[config.mk]
export PLATFORM = asap7
export DESIGN_NAME = vga_timing_gen
export DESIGN_NICKNAME = d
export VERILOG_FILES = /design/src/rtl/vga_timing_pkg.sv /design/src/rtl/sync_delay.sv /design/src/rtl/vga_timing_gen.sv
export SDC_FILE = /design/constraint.sdc
export NUM_CORES = 1
export LEC_CHECK = 0
export ABC_AREA = 1
export BUFFER_PORTS_ARGS = -buffer_cell BUFx2_ASAP7_75t_R
export CAP_MARGIN = 20
export CORE_AREA = 1.2 1.2 8.5 8.7
export CORNER = TC
export DETAILED_ROUTE_END_ITERATION = 10
export DIE_AREA = 0 0 9.7 9.9
export PLACE_DENSITY = 0.84
export SLEW_MARGIN = 5
export SYNTH_ARGS = -nofsm -noshare
export SYNTH_HDL_FRONTEND = slang
export SYNTH_SLANG_ARGS = --single-unit
[constraint.sdc]
# times in ps, capacitances in fF
create_clock -name vga_clk -period 289 [get_ports vga_clk]
set_input_delay 14.45 -clock vga_clk [delete_from_list [all_inputs] [get_ports vga_clk]]
set_output_delay 14.45 -clock vga_clk [all_outputs]
set_load 1 [all_outputs]
[src/rtl/vga_timing_pkg.sv]
// Shared 640x480@60 timing defaults, totals helpers and coordinate type.
// Pure declarations: no latency, no flow control.
package vga_timing_pkg;

    typedef logic [9:0] coord_t;

    localparam int H_ACTIVE_DEF = 640;
    localparam int H_FP_DEF     = 16;
    localparam int H_SYNC_DEF   = 96;
    localparam int H_BP_DEF     = 48;
    localparam int V_ACTIVE_DEF = 480;
    localparam int V_FP_DEF     = 10;
    localparam int V_SYNC_DEF   = 2;
    localparam int V_BP_DEF     = 33;

    function automatic int h_total(input int active, input int fp, input int sync, input int bp);
        return active + fp + sync + bp;
    endfunction

    function automatic int v_total(input int active, input int fp, input int sync, input int bp);
        return active + fp + sync + bp;
    endfunction

endpackage

[src/rtl/sync_delay.sv]
// Fixed-depth shift register aligning a sync level with downstream pixel data.
// Latency DEPTH cycles (0 = wire); free-running, no backpressure.
module sync_delay #(
    parameter int DEPTH = 1
) (
    input  logic vga_clk,
    input  logic reset,
    input  logic rst_val,
    input  logic d,
    output logic q
);

    generate
        if (DEPTH == 0) begin : g_bypass
            logic unused;
            assign unused = &{1'b0, vga_clk, reset, rst_val};
            assign q      = d;
        end else begin : g_pipe
            logic stage [DEPTH];

            // Reset loads every stage so a mid-frame reset flushes stale sync.
            always_ff @(posedge vga_clk or posedge reset) begin
                if (reset) begin
                    for (int i = 0; i < DEPTH; i++) stage[i] <= rst_val;
                end else begin
                    stage[0] <= d;
                    for (int i = 1; i < DEPTH; i++) stage[i] <= stage[i-1];
                end
            end

            assign q = stage[DEPTH-1];
        end
    endgenerate

endmodule

[src/rtl/vga_timing_gen.sv]
// VGA raster counters, active-video flag, line/frame pulses and delayed HS/VS.
// Coordinates/blank/pulses coherent each cycle; sync lags by PIPE_DLY; no backpressure.
module vga_timing_gen
    import vga_timing_pkg::*;
#(
    parameter int   H_ACTIVE    = H_ACTIVE_DEF,
    parameter int   H_FP        = H_FP_DEF,
    parameter int   H_SYNC      = H_SYNC_DEF,
    parameter int   H_BP        = H_BP_DEF,
    parameter int   V_ACTIVE    = V_ACTIVE_DEF,
    parameter int   V_FP        = V_FP_DEF,
    parameter int   V_SYNC      = V_SYNC_DEF,
    parameter int   V_BP        = V_BP_DEF,
    parameter logic SYNC_ACTIVE = 1'b0,
    parameter int   PIPE_DLY    = 1
) (
    input  logic       vga_clk,
    input  logic       reset,
    output logic [9:0] DrawX,
    output logic [9:0] DrawY,
    output logic       blank,
    output logic       hs,
    output logic       vs,
    output logic       frame_start,
    output logic       line_start
);

    localparam coord_t H_LAST = coord_t'(h_total(H_ACTIVE, H_FP, H_SYNC, H_BP) - 1);
    localparam coord_t V_LAST = coord_t'(v_total(V_ACTIVE, V_FP, V_SYNC, V_BP) - 1);
    localparam coord_t H_VIS  = coord_t'(H_ACTIVE);
    localparam coord_t V_VIS  = coord_t'(V_ACTIVE);
    localparam coord_t HS_BEG = coord_t'(H_ACTIVE + H_FP);
    localparam coord_t HS_END = coord_t'(H_ACTIVE + H_FP + H_SYNC);
    localparam coord_t VS_BEG = coord_t'(V_ACTIVE + V_FP);
    localparam coord_t VS_END = coord_t'(V_ACTIVE + V_FP + V_SYNC);

    coord_t hc, vc, hc_nxt, vc_nxt;
    logic   h_wrap, v_wrap;
    logic   hs_raw, vs_raw;

    always_comb begin
        h_wrap = (hc == H_LAST);
        v_wrap = (vc == V_LAST);
        hc_nxt = h_wrap ? '0 : hc + 10'd1;
        vc_nxt = vc;
        if (h_wrap) vc_nxt = v_wrap ? '0 : vc + 10'd1;
    end

    // Flags are derived from the next counter values so they land in the
    // same cycle as the coordinates they describe.
    always_ff @(posedge vga_clk or posedge reset) begin
        if (reset) begin
            hc          <= '0;
            vc          <= '0;
            blank       <= 1'b1;
            hs_raw      <= ~SYNC_ACTIVE;
            vs_raw      <= ~SYNC_ACTIVE;
            line_start  <= 1'b0;
            frame_start <= 1'b0;
        end else begin
            hc          <= hc_nxt;
            vc          <= vc_nxt;
            blank       <= (hc_nxt < H_VIS) && (vc_nxt < V_VIS);
            hs_raw      <= ((hc_nxt >= HS_BEG) && (hc_nxt < HS_END)) ? SYNC_ACTIVE : ~SYNC_ACTIVE;
            vs_raw      <= ((vc_nxt >= VS_BEG) && (vc_nxt < VS_END)) ? SYNC_ACTIVE : ~SYNC_ACTIVE;
            line_start  <= h_wrap;
            frame_start <= h_wrap && v_wrap;
        end
    end

    assign DrawX = hc;
    assign DrawY = vc;

    sync_delay #(.DEPTH(PIPE_DLY)) u_hs_dly (
        .vga_clk (vga_clk),
        .reset   (reset),
        .rst_val (~SYNC_ACTIVE),
        .d       (hs_raw),
        .q       (hs)
    );

    sync_delay #(.DEPTH(PIPE_DLY)) u_vs_dly (
        .vga_clk (vga_clk),
        .reset   (reset),
        .rst_val (~SYNC_ACTIVE),
        .d       (vs_raw),
        .q       (vs)
    );

endmodule

=== Word-level counts from Yosys, hierarchy flattened ===
Cells that the tools add are included.

* Register bits after elaboration: 27
* Input bits: 2
* Memory bits (read-only): 0
* Word-level logic and storage cells: 28
* RAM bits: 0
* Memories: 0
* Bits in latches: 0

* $lt $le $gt $ge: 6
* Divide/modulo/power cells: 0
* Bitwise operators: 0
* Mux-type cells: 5
* Add/sub/neg operators: 2
* Eq/ne operators: 2
* Shift operators: 0
* Multipliers: 0
* Reduce and logical (&&, ||, !) cells: 4

{| class="wikitable"
|+ Operator list
! cell !! count
|-
| 2-to-1 mux 10 bit || 3
|-
| adder 10 x 1 -> 10 bit (second input constant) || 2
|-
| == test 10 bit (second input constant) || 2
|-
| less-than comparator 10 bit (second input constant) || 2
|-
| less-than comparator 10 x 9 -> 1 bit (second input constant) || 2
|-
| greater-or-equal comparator 10 bit (second input constant) || 1
|-
| greater-or-equal comparator 10 x 9 -> 1 bit (second input constant) || 1
|-
| logical AND 1 bit || 4
|-
| 2-to-1 mux 1 bit || 2
|}

=== Logic depth before layout (Yosys ltp) ===
Gate-level depths: netlist of the first run.

* Depth in word-level cells: 6
* Gate-level depth with buffers: 11

=== Worst setup path before layout of the first run ===
No wires, ideal clock.

* Path type: flip-flop to flip-flop
* From: reg hc[0], in the netlist DrawX[0]
* To: reg vs_raw
* Library setup time: 22.4 ps
* Data required time: 266.6 ps
* Arrival time: 276.2 ps
* Clock period less this slack: 298.6 ps
* Path buffers: 0
* Cell stages (with the launch flop): 11
* Path slack: -9.6 ps
* Cell sequence: DFFASRHQNx1 -> NOR2x2 -> NAND2x2 -> NOR2x2 -> NAND2x2 -> INVx5 -> AOI21x1 -> NOR2x2 -> NAND2x2 -> NOR2x2 -> NAND2x2

* Word-level cells in the longest chain between the ends: 5
* Elaborated cells on any way between the ends: 6
* Classes of those cells: 2 x order compare; 1 x eq/ne; 2 x mux; 1 x reduce/logical

{| class="wikitable"
|+ RTL lines
! item !! line !! source
|-
| from (decl) || vga_timing_gen.sv:37 || <nowiki>coord_t hc, vc, hc_nxt, vc_nxt;</nowiki>
|-
| from (signal assigned) || vga_timing_gen.sv:61 || <nowiki>hc <= hc_nxt;</nowiki>
|-
| == test 10 bit * || vga_timing_gen.sv:42 || <nowiki>h_wrap = (hc == H_LAST);</nowiki>
|-
| 2-to-1 mux 10 bit * || vga_timing_gen.sv:46 || <nowiki>if (h_wrap) vc_nxt = v_wrap ? '0 : vc + 10'd1;</nowiki>
|-
| greater-or-equal comparator 10 x 9 -> 1 bit or less-than comparator 10 x 9 -> 1 bit (tied branches) || vga_timing_gen.sv:65 || <nowiki>vs_raw <= ((vc_nxt >= VS_BEG) && (vc_nxt < VS_END)) ? SYNC_ACTIVE : ~SYNC_ACTIVE;</nowiki>
|-
| logical AND 1 bit * || vga_timing_gen.sv:65 ||
|-
| 2-to-1 mux 1 bit * || vga_timing_gen.sv:65 ||
|-
| to (signal assigned) || vga_timing_gen.sv:57 || <nowiki>vs_raw <= ~SYNC_ACTIVE;</nowiki>
|-
| to (signal assigned) || vga_timing_gen.sv:65 ||
|-
| to (decl) || vga_timing_gen.sv:39 || <nowiki>logic hs_raw, vs_raw;</nowiki>
|}

Mark *: on every way between the ends. The rest lies on a longest branch, timed or not.

=== Final worst setup path of the first run ===
* From: reg vc[0], in the netlist DrawY[0]
* To: reg blank

* Word-level cells in the longest chain between the ends: 5
* Elaborated cells on any way between the ends: 6
* Classes of those cells: 1 x add/sub; 1 x order compare; 1 x eq/ne; 2 x mux; 1 x reduce/logical

{| class="wikitable"
|+ RTL lines
! item !! line !! source
|-
| from (decl) || vga_timing_gen.sv:37 ||
|-
| from (signal assigned) || vga_timing_gen.sv:62 || <nowiki>vc <= vc_nxt;</nowiki>
|-
| adder 10 x 1 -> 10 bit or == test 10 bit (tied branches) || vga_timing_gen.sv:46, vga_timing_gen.sv:43 ||
|-
| 2-to-1 mux 10 bit || vga_timing_gen.sv:46 ||
|-
| 2-to-1 mux 10 bit * || vga_timing_gen.sv:46 ||
|-
| less-than comparator 10 x 9 -> 1 bit * || vga_timing_gen.sv:63 || <nowiki>blank <= (hc_nxt < H_VIS) && (vc_nxt < V_VIS);</nowiki>
|-
| logical AND 1 bit * || vga_timing_gen.sv:63 ||
|-
| to (signal assigned) || vga_timing_gen.sv:63 ||
|-
| to (decl) || vga_timing_gen.sv:21 || <nowiki>output logic blank,</nowiki>
|}

Marks and branches as above.

==> results of run 1 <==
==> power breakdown <==
group / internal, mW / total, mW / switching (mW) / leakage (nW)
combinational: 0.000654 / 0.00563 / 0.00495 / 24.0
clock: 0.0142 / 0.0461 / 0.0319 / 0.273
sequential: 0.0693 / 0.0693 / 0 / 4.35
total: 0.0841 / 0.121 / 0.0369 / 28.6
==> sequential cells by signal (all words and copies together), names as in the netlist <==
| name | cells |
|---|---|
| DrawX | 10 |
| DrawY | 10 |
| blank | 1 |
| frame_start | 1 |
| hs_raw | 1 |
| line_start | 1 |
| u_hs_dly.q | 1 |
| u_vs_dly.q | 1 |
| vs_raw | 1 |
==> routing by layer <==
metal / track usage (%) / vias up
M5: 1.308 / 0
M7: 0 / -
M6: 0 / 0
M2: 13.27 / 895
M3: 12.29 / 80
M1: - / 688
M4: 1.645 / 13
==> worst max path at each step <==
stage                     startpoint  endpoint  slack (ps)  cells after the start
after global routing        DrawX[8]     blank        -0.9                      9
final                       DrawY[0]     blank           9                      9
after CTS                   DrawX[1]     blank           5                     10
after global placement      DrawX[0]     blank          15                     10
after detailed placement    DrawX[1]     blank          11                     10
after floorplan             DrawX[0]    vs_raw          -6                     10
==> cell families (layout without fill, tap and decap cells) <==
kind of cell,after synthesis,in the layout
AND/OR/NAND/NOR,80,80
buffers and inverters,45,94
flip-flops,27,27
other,1,27
AO/OA/AOI/OAI,26,26
XOR/XNOR,11,11
==> worst max-delay path: stages, from the launching register on <==
cell	delay [ps]
DFFASRHQNx1	79
NOR2x1	25
BUFx3	30
NAND3x1	18
XOR2x2	30
AOI21x1	20
NOR2x2	17
NAND2x2	18
NAND2x1	17
NOR2x2	11
==> synthesized netlist by cell type <==
cell / instances
BUFx6f: 1
XOR2x2: 11
AND4x1: 1
OR4x2: 1
OR2x2: 1
INVx2: 2
INVx1: 37
NOR2x2: 6
BUFx2: 3
AO21x1: 4
NAND3x1: 4
OA21x2: 2
AND3x1: 4
OAI21x1: 9
AOI21x1: 11
NAND2x1: 25
TIEHIx1: 1
DFFASRHQNx1: 27
AND2x2: 8
NAND2x2: 5
INVx5: 2
NOR2x1: 22
NOR3x1: 2
AND4x2: 1
==> what timing repair did <==
action	in CTS	in global routing
hold endpoints to repair	10	0
hold buffers	1	0
gates resized for setup	0	2
endpoints found under the setup margin	0	2
setup buffers	0	4
==> metrics by stage <==
stage          hold WS (ps)  instance area [sq um]  setup WS, ps  power, mW  cells
6_report              10.26                  32.06         9.043     0.1210    319
5_1_grt               13.46                  32.06       -0.9157     0.1246    319
4_1_cts               10.10                  31.62         5.149     0.1210    315
3_5_place_dp          47.50                  31.26         11.37    0.07731    310
3_3_place_gp          46.88                  31.26         15.20    0.07724    310
2_1_floorplan         46.63                  26.58        -5.931    0.07629    216
==> area by class of cell <==
| type | count | area share [%] |
|---|---|---|
| Multi-Input combinational cell | 117 | 40.29 |
| Sequential cell | 27 | 31.92 |
| Timing Repair Buffer | 49 | 12.23 |
| Inverter | 41 | 6.048 |
| Tap cell | 54 | 4.911 |
| Tie cell | 27 | 3.683 |
| Clock buffer | 4 | 0.9095 |
==> results.py, run 1 <==
metrics = {
    "logic_synthesis": {
        "yosys.area.top_type": "DFFASRHQNx1",
        "ys_ff_latch": 27,
        "synth_compound_area_share_pct": 11.37,
        "yosysWarnings": 1,
        "synth_cell_type_count": 24,
        "synthTopCellsByArea": "DFFASRHQNx1, NAND2x1, NOR2x1",
        "yosysSeqAreaShare_pct": 40.32,
        "synth_fa_ha_area_share_pct": 0,
        "synth_comb_area_leader": "simple AND/OR/NAND/NOR gates",
        "syn_area_sq_um": 25.38,
        "syn_inst": 190,
        "avgSynthCellArea_sq_um": 0.1336,
        "synth-simple-area-share_pct": 32.11,
        "yosysTopAreaCellShare_pct": 40.32,
        "synth-xor-area-share_pct": 6.950,
    },
    "place": {
        "numPortBuffers": 26,
        "hpwl_microns": 368.2,
        "place.gp.congestion": 0.5238,
    },
    "cts": {
        "clockBufferDepth": 2,
        "clock_sinks": 27,
        "cts_tree": "built",
        "clk_pin_slew_ps": 46,
        "clk_latency_ps": 52,
        "cts_root_buf": "BUFx2",
        "cts.htree.levels": 1,
        "cts_made_buffers": 3,
    },
    "timing": {
        "slew_viol_final": 0,
        "finClkSkew_ps": 6.319,
        "setup_tns_ps": 0,
        "final_hold_viol_count": 0,
        "timing.fmax_mhz": 3572,
        "min_period_ps": 280.0,
        "period_share_pct": 96.87,
        "setup_viol": 0,
        "worst_pin_slew_ps": 158.1,
        "slew_headroom_pct": 50.58,
    },
    "finish": {
        "final_layout_size_suffix_gt1_share_pct": 35.47,
        "syn2layout_area_growth_pct": 26.31,
        "multiInputGateArea_sq_um": 12.92,
        "diodes": 0,
        "fin_nets": 268,
        "utilization_pct": 60.78,
        "most-common-layout-cells": "INVx1, BUFx2, DFFASRHQNx1, TIEHIx1, NAND2x1",
        "final_common_cell": "INVx1",
        "ff_latch_area_sq_um": 10.24,
        "num-fill-cells": 292,
    },
    "global_route": {
        "grt_pass1_wl_microns": 751,
        "overflow": 0,
        "grt_pass1_vias": 1652,
        "grt_max_degree": 17,
        "gr-usage-all-layers_pct": 5.901,
    },
    "critical_path": {
        "crit_type": "reg2reg",
        "worst_ep_required_time_ps": 330,
        "worstRegToRegCells": 9,
        "rrSetupSlack_ps": 9,
        "end_kind": "flop",
        "critPathLaunchType": "flop",
        "r2r_start": "DrawY[0]",
        "r2r_end": "blank",
        "critical_path_peak_fanout": 5,
        "cp.arrival_ps": 321,
    },
    "drt": {
        "m4_length_microns": 31,
        "drc": 0,
        "dr.pass1.iters": 3,
        "dr.first_iter.drc_count": 32,
        "wire_per_inst_microns": 1.373,
        "finalWirelength_microns": 438,
        "top_layer": "M5",
        "postRouteAntennaNets": 0,
        "num_vias": 1676,
        "viasPerCell": 5.254,
        "m2_length_microns": 173,
        "wl_m3_microns": 222,
    },
    "hold_path": {
        "min_path_type": "in2async",
    },
    "floorplanning": {
        "rows": 27,
        "initial_core_util_pct": 48.12,
        "coreArea_sq_um": 52.75,
        "dieArea_sq_um": 96.03,
        "die_w_microns": 9.700,
        "design.portCount": 27,
        "die_h_microns": 9.900,
    },
    "outcome": {
        "status": "complete, no violations",
    },
    "power": {
        "ir_drop_mv": 1.437,
        "p_per_area_nw_per_um2": 3775,
        "p_leak_nw": 28.63,
    },
    "job": {
        "cap_violations": 0,
    },
}
Note: power is estimated with default switching activity, not from simulation.
==> inputs of run 2 (changes only) <==
--- a/config.mk
+++ b/config.mk
@@ -12,7 +12,8 @@
 export CORNER = TC
 export DETAILED_ROUTE_END_ITERATION = 10
 export DIE_AREA = 0 0 9.7 9.9
-export PLACE_DENSITY = 0.84
+export PLACE_DENSITY = 0.81
+export SETUP_SLACK_MARGIN = 20.0
 export SLEW_MARGIN = 5
 export SYNTH_ARGS = -nofsm -noshare
 export SYNTH_HDL_FRONTEND = slang
==> constraint.sdc (replaced) <==
# times in ps, capacitances in fF
create_clock -name vga_clk -period 310 [get_ports vga_clk]
set_input_delay 0 -clock vga_clk [delete_from_list [all_inputs] [get_ports vga_clk]]
set_output_delay 0 -clock vga_clk [all_outputs]
set_load 1 [all_outputs]
==> run 2 against run 1 <==
Critical path depth did not move. Fmax fell by 0.19%. Combinational power fell by 4.1%. Sequential cell count did not move. Critical endpoint is now vs_raw. Die area did not move. Critical path type unchanged.
==> results.py, run 2 (synthesis results as in run 1) <==
metrics = {
    "outcome": {
        "status": "complete, no violations",
    },
    "finish": {
        "final_cell_area_sq_um": 32.76,
        "num-fill-cells": 289,
        "utilization_pct": 62.11,
        "ff_latch_area_sq_um": 10.24,
        "syn2layout_area_growth_pct": 29.06,
        "fin_nets": 274,
        "diodes": 0,
        "most-common-layout-cells": "INVx1, BUFx2, DFFASRHQNx1, TIEHIx1",
        "multiInputGateArea_sq_um": 12.92,
        "final_layout_size_suffix_gt1_share_pct": 36.90,
        "final_common_cell": "INVx1",
    },
    "critical_path": {
        "crit_type": "reg2reg",
        "rrSetupSlack_ps": 30,
        "cp.arrival_ps": 315,
        "path_cells": "NOR2x2 > NAND2x2 > NOR2x2 > NAND2x2 > BUFx4f > AND2x2 > AOI21x1 > NOR3x1 > NAND2x2",
        "end_kind": "flop",
        "slowest_delay_ps": 80,
        "critPathMostFrequentCell": "NAND2x2",
        "worstRegToRegCells": 9,
        "worst_ep_required_time_ps": 345,
        "critical_path_peak_fanout": 6,
        "cp_slowest_cell": "DFFASRHQNx1",
        "critPathLaunchType": "flop",
    },
    "timing": {
        "hold_slack_ps": 10.35,
        "period_share_pct": 90.48,
        "slew_viol_final": 0,
        "slew_headroom_pct": 51.30,
        "setup_slack_ps": 29.52,
        "setup_viol": 0,
        "setup_tns_ps": 0,
        "finClkSkew_ps": 6.415,
        "rsz0062_at_grt": "no",
        "min_period_ps": 280.5,
        "final_hold_viol_count": 0,
        "timing.fmax_mhz": 3565,
        "worst_pin_slew_ps": 155.8,
    },
    "cts": {
        "clk_latency_ps": 53,
        "clk_pin_slew_ps": 48,
        "clockBufferDepth": 2,
        "cts_made_buffers": 3,
        "cts_tree": "built",
        "cts.htree.levels": 1,
        "clock_sinks": 27,
        "cts_root_buf": "BUFx2",
    },
    "place": {
        "dp_slack_ps": 18.33,
        "postPlaceCellArea_sq_um": 30.65,
        "hpwl_microns": 358.6,
        "numPortBuffers": 26,
        "place.gp.congestion": 0.4981,
    },
    "floorplanning": {
        "initial_core_util_pct": 48.12,
        "design.portCount": 27,
        "coreArea_sq_um": 52.75,
        "rows": 27,
        "dieArea_sq_um": 96.03,
        "die_w_microns": 9.700,
        "die_h_microns": 9.900,
    },
    "drt": {
        "viasPerCell": 5.292,
        "num_vias": 1720,
        "wire_per_inst_microns": 1.323,
        "dr.first_iter.drc_count": 16,
        "finalWirelength_microns": 430,
        "drc": 0,
        "dr.pass1.iters": 2,
        "postRouteAntennaNets": 0,
    },
    "job": {
        "cap_violations": 0,
    },
    "global_route": {
        "gr-usage-all-layers_pct": 5.803,
        "overflow": 0,
        "grt_pass1_wl_microns": 741,
        "grt_pass1_vias": 1656,
        "grt_max_degree": 17,
    },
    "hold_path": {
        "min_path_type": "in2async",
    },
    "power": {
        "p_leak_nw": 30.14,
        "p_per_area_nw_per_um2": 3802,
        "ir_drop_mv": 2.082,
    },
}
run 2: changes by cell type in the layout (fill, tap and decap cells not counted):
cell    previous run  this run
BUFx10             0         1
BUFx6f             0         1
BUFx3             21        25
run 2: final timing paths:
kind,to,start
max,vs_raw,DrawX[1]
min,DrawX[8],reset
max reg2reg,vs_raw,DrawX[1]
min reg2reg,u_vs_dly.q,vs_raw
max in group asynchronous,DrawY[5],reset
min in group vga_clk,u_vs_dly.q,vs_raw
run 2: layout make-up:
class / count / area share [%]
timing repair buffer: 55 / 13.71
tie: 27 / 3.605
clock buffer: 4 / 1.291
sequential: 27 / 31.24
inverter: 41 / 5.919
multi-input combinational: 117 / 39.43
tap: 54 / 4.806
run 2: critical path: cells and delay by family (launching register included):
| kind | cells | cell delay, ps |
|---|---|---|
| simple gates | 7 | 136 |
| compound gates | 1 | 18 |
| flops | 1 | 80 |
| buf+inv | 1 | 26 |
run 2: per-layer routing:
layer  wire [microns]  track usage, %  part of all wire, %
M2                176           13.25                   41
M3                213           11.96                   50
M4                 31           1.563                  7.2
M5                  8           1.308                  1.9
M6                  0               0                    0
M7                  0               0                    0
run 2: report_power, final:
part           switching (mW)  internal [mW]  leakage, nW
combinational         0.00461       0.000769         25.3
sequential                  0         0.0646         4.35
clock                  0.0310         0.0236        0.512
run 2: what timing repair did:
action	4_1_cts	5_1_grt
cloned	0	0
setup buffers	6	10
hold buffers	2	0
hold endpoints to repair	15	0
pin swaps	0	10
endpoints found under the setup margin	2	2
resized for setup	1	2
run 2: stage by stage:
step / cells / power (mW)
2_1_floorplan: 216 / 0.07113
3_3_place_gp: 303 / 0.07204
3_5_place_dp: 303 / 0.07211
4_1_cts: 315 / 0.1254
5_1_grt: 325 / 0.1290
6_report: 325 / 0.1246
==> inputs of run 3 (changes only) <==
--- a/config.mk
+++ b/config.mk
@@ -8,11 +8,13 @@
 export ABC_AREA = 1
 export BUFFER_PORTS_ARGS = -buffer_cell BUFx2_ASAP7_75t_R
 export CAP_MARGIN = 20
+export CELL_PAD_IN_SITES_DETAIL_PLACEMENT = 0
+export CELL_PAD_IN_SITES_GLOBAL_PLACEMENT = 1
 export CORE_AREA = 1.2 1.2 8.5 8.7
 export CORNER = TC
 export DETAILED_ROUTE_END_ITERATION = 10
 export DIE_AREA = 0 0 9.7 9.9
-export PLACE_DENSITY = 0.81
+export PLACE_DENSITY = 0.95
 export SETUP_SLACK_MARGIN = 20.0
 export SLEW_MARGIN = 5
 export SYNTH_ARGS = -nofsm -noshare
==> constraint.sdc (replaced) <==
# times in ps, capacitances in fF
create_clock -name vga_clk -period 330 [get_ports vga_clk]
set_input_delay 0 -clock vga_clk [delete_from_list [all_inputs] [get_ports vga_clk]]
set_output_delay 0 -clock vga_clk [all_outputs]
set_load 1 [all_outputs]
==> run 3 against run 2 <==
Non-clock buffer count is 16 lower. Clock skew is 0.55 ps lower. Die area stayed put. Setup slack better by 5.4 ps. Count of clock-buffer cells in the layout is 1 lower. Global-route usage is 0.32 points lower. Clock power is 23% lower. Power is 13% lower. Worst hold slack worse by 2.0 ps. Via count is 2.8% lower. Critical endpoint unchanged. Sequential cell count stayed put. Cell area is 4.9% lower.
==> results.py, run 3 (synthesis results as in run 1) <==
metrics = {
    "power": {
        "pwr-share-clk_pct": 39.2,
        "p_sw_mw": 0.03542,
        "switching_share_pct": 32.84,
        "ir_drop_mv": 1.299,
        "p_seq_share_pct": 56.2,
        "internal_power_mw": 0.07240,
        "p_leak_nw": 26.39,
        "p_comb_share_pct": 4.6,
        "finalPower_mw": 0.1078,
        "p_per_area_nw_per_um2": 3461,
    },
    "critical_path": {
        "cp_slowest_cell": "DFFASRHQNx1",
        "worstRegToRegCells": 9,
        "end_kind": "flop",
        "cp_num_buf_inv": 1,
        "critPathLaunchType": "flop",
        "cp.arrival_ps": 332,
        "crit_type": "reg2reg",
        "r2r_end": "vs_raw",
        "r2r_start": "DrawX[0]",
        "worstSetupEndpoint": "vs_raw",
        "path_cells": "NOR2x2 > NAND2x2 > NOR2x2 > NAND2x2 > BUFx3 > AND2x2 > AOI21x1 > NOR3x1 > NAND2x2",
        "crit_path_start": "DrawX[0]",
        "worst_ep_required_time_ps": 367,
        "slowest_delay_ps": 87,
        "worst-path-stages": 9,
        "critPathTopFamily": "simple AND/OR/NAND/NOR gates",
        "rrSetupSlack_ps": 35,
        "critPathMostFrequentCell": "NAND2x2",
        "critical_path_peak_fanout": 6,
    },
    "global_route": {
        "gr-usage-all-layers_pct": 5.488,
        "grt_max_degree": 18,
        "grt_pass1_vias": 1563,
        "grt_pass1_wl_microns": 704,
        "overflow": 0,
    },
    "timing": {
        "rsz0062_at_grt": "no",
        "worst_pin_slew_ps": 160.5,
        "min_period_ps": 295.1,
        "slew_headroom_pct": 49.86,
        "timing.fmax_mhz": 3389,
        "final_hold_viol_count": 0,
        "finClkSkew_ps": 5.868,
        "hold_slack_ps": 8.371,
        "slew_viol_final": 0,
        "setup_viol": 0,
        "period_share_pct": 89.42,
        "setup_tns_ps": 0,
    },
    "finish": {
        "final_layout_size_suffix_gt1_share_pct": 32.94,
        "diodes": 0,
        "utilization_pct": 59.07,
        "syn2layout_area_growth_pct": 22.74,
        "final_common_cell": "INVx1",
        "instances_no_fill": 309,
        "most-common-layout-cells": "INVx1, BUFx2, DFFASRHQNx1, TIEHIx1, NAND2x1",
        "fin_nets": 258,
    },
    "drt": {
        "top_layer": "M5",
        "finalWirelength_microns": 429,
        "wire_per_inst_microns": 1.388,
        "num_vias": 1672,
        "dr.first_iter.drc_count": 22,
        "dr.pass1.iters": 2,
        "wl_m3_microns": 216,
        "m4_length_microns": 30,
        "postRouteAntennaNets": 0,
        "drc": 0,
        "viasPerCell": 5.411,
        "m2_length_microns": 165,
    },
    "cts": {
        "cts.htree.levels": 1,
        "cts_tree": "built",
        "cts_root_buf": "BUFx2",
        "cts_made_buffers": 3,
        "clock_sinks": 27,
        "clockBufferDepth": 2,
        "clk_pin_slew_ps": 50,
        "clk_latency_ps": 53,
    },
    "floorplanning": {
        "rows": 27,
        "dieArea_sq_um": 96.03,
        "die_h_microns": 9.900,
        "coreArea_sq_um": 52.75,
        "design.portCount": 27,
        "initial_core_util_pct": 48.12,
        "die_w_microns": 9.700,
    },
    "place": {
        "place.gp.congestion": 0.4889,
        "dpl.cell_count": 297,
        "numPortBuffers": 26,
        "hpwl_microns": 342,
    },
    "job": {
        "cap_violations": 0,
    },
    "outcome": {
        "status": "complete, no violations",
    },
    "hold_path": {
        "min_path_type": "in2async",
    },
}
run 3: cell types whose count changed in the layout (fill, tap and decap cells not counted), sizes merged:
cell,before,now
INV,41,42
BUF,59,42
run 3: what timing repair did:
item / CTS / global route
hold buffers: 2 / 0
hold endpoints to repair: 16 / 0
setup endpoints to repair: 1 / 2
setup buffers: 0 / 6
resized for setup: 0 / 2
pin swaps: 1 / 2
run 3: worst min-delay path, delay by kind of cell:
family	cells	cell delay, ps
buffers and inverters	4	106
run 3: area by class of cell:
cell class / instances / area (sq um)
tie: 27 / 1.181
sequential: 27 / 10.24
tap: 54 / 1.575
inverter: 41 / 1.939
multi-input combinational: 117 / 12.92
fill: 311 / 21.59
clock buffer: 3 / 0.2187
clock inverter: 1 / 0.08748
timing repair buffer: 39 / 3.003
run 3: how the worst min path moves through the flow:
stage          startpoint        to  slack (ps)
3_5_place_dp        reset  DrawX[7]          41
3_3_place_gp        reset  DrawY[1]          41
4_1_cts             reset  DrawX[7]           9
5_1_grt             reset  DrawX[7]          11
6_report            reset  DrawX[7]           8
2_1_floorplan       reset  DrawX[0]          34
run 3: power by group through the flow:
| stage | combinational (mW) | clock (mW) | sequential [mW] |
|---|---|---|---|
| global placement | 0.00452 | 0 | 0.0631 |
| CTS | 0.00491 | 0.0436 | 0.0606 |
| finish | 0.00495 | 0.0423 | 0.0606 |
| detailed placement | 0.00452 | 0 | 0.0631 |
| global route | 0.00555 | 0.0460 | 0.0606 |
| floorplan | 0.00370 | 0 | 0.0631 |
run 3: layer usage:
| metal | vias up | track usage, % |
|---|---|---|
| M7 | - | 0 |
| M6 | 0 | 0 |
| M5 | 0 | 1.875 |
| M4 | 20 | 1.028 |
| M3 | 75 | 11.48 |
| M2 | 909 | 12.20 |
| M1 | 668 | - |
run 3: metrics by stage:
step | setup slack [ps] | instance area [sq um]
final | 34.91 | 31.16
after global routing | 20.78 | 31.16
after CTS | 20.19 | 30.52
after detailed placement | 27.34 | 30.06
after global placement | 32.85 | 30.06
after floorplan | 31.38 | 26.52
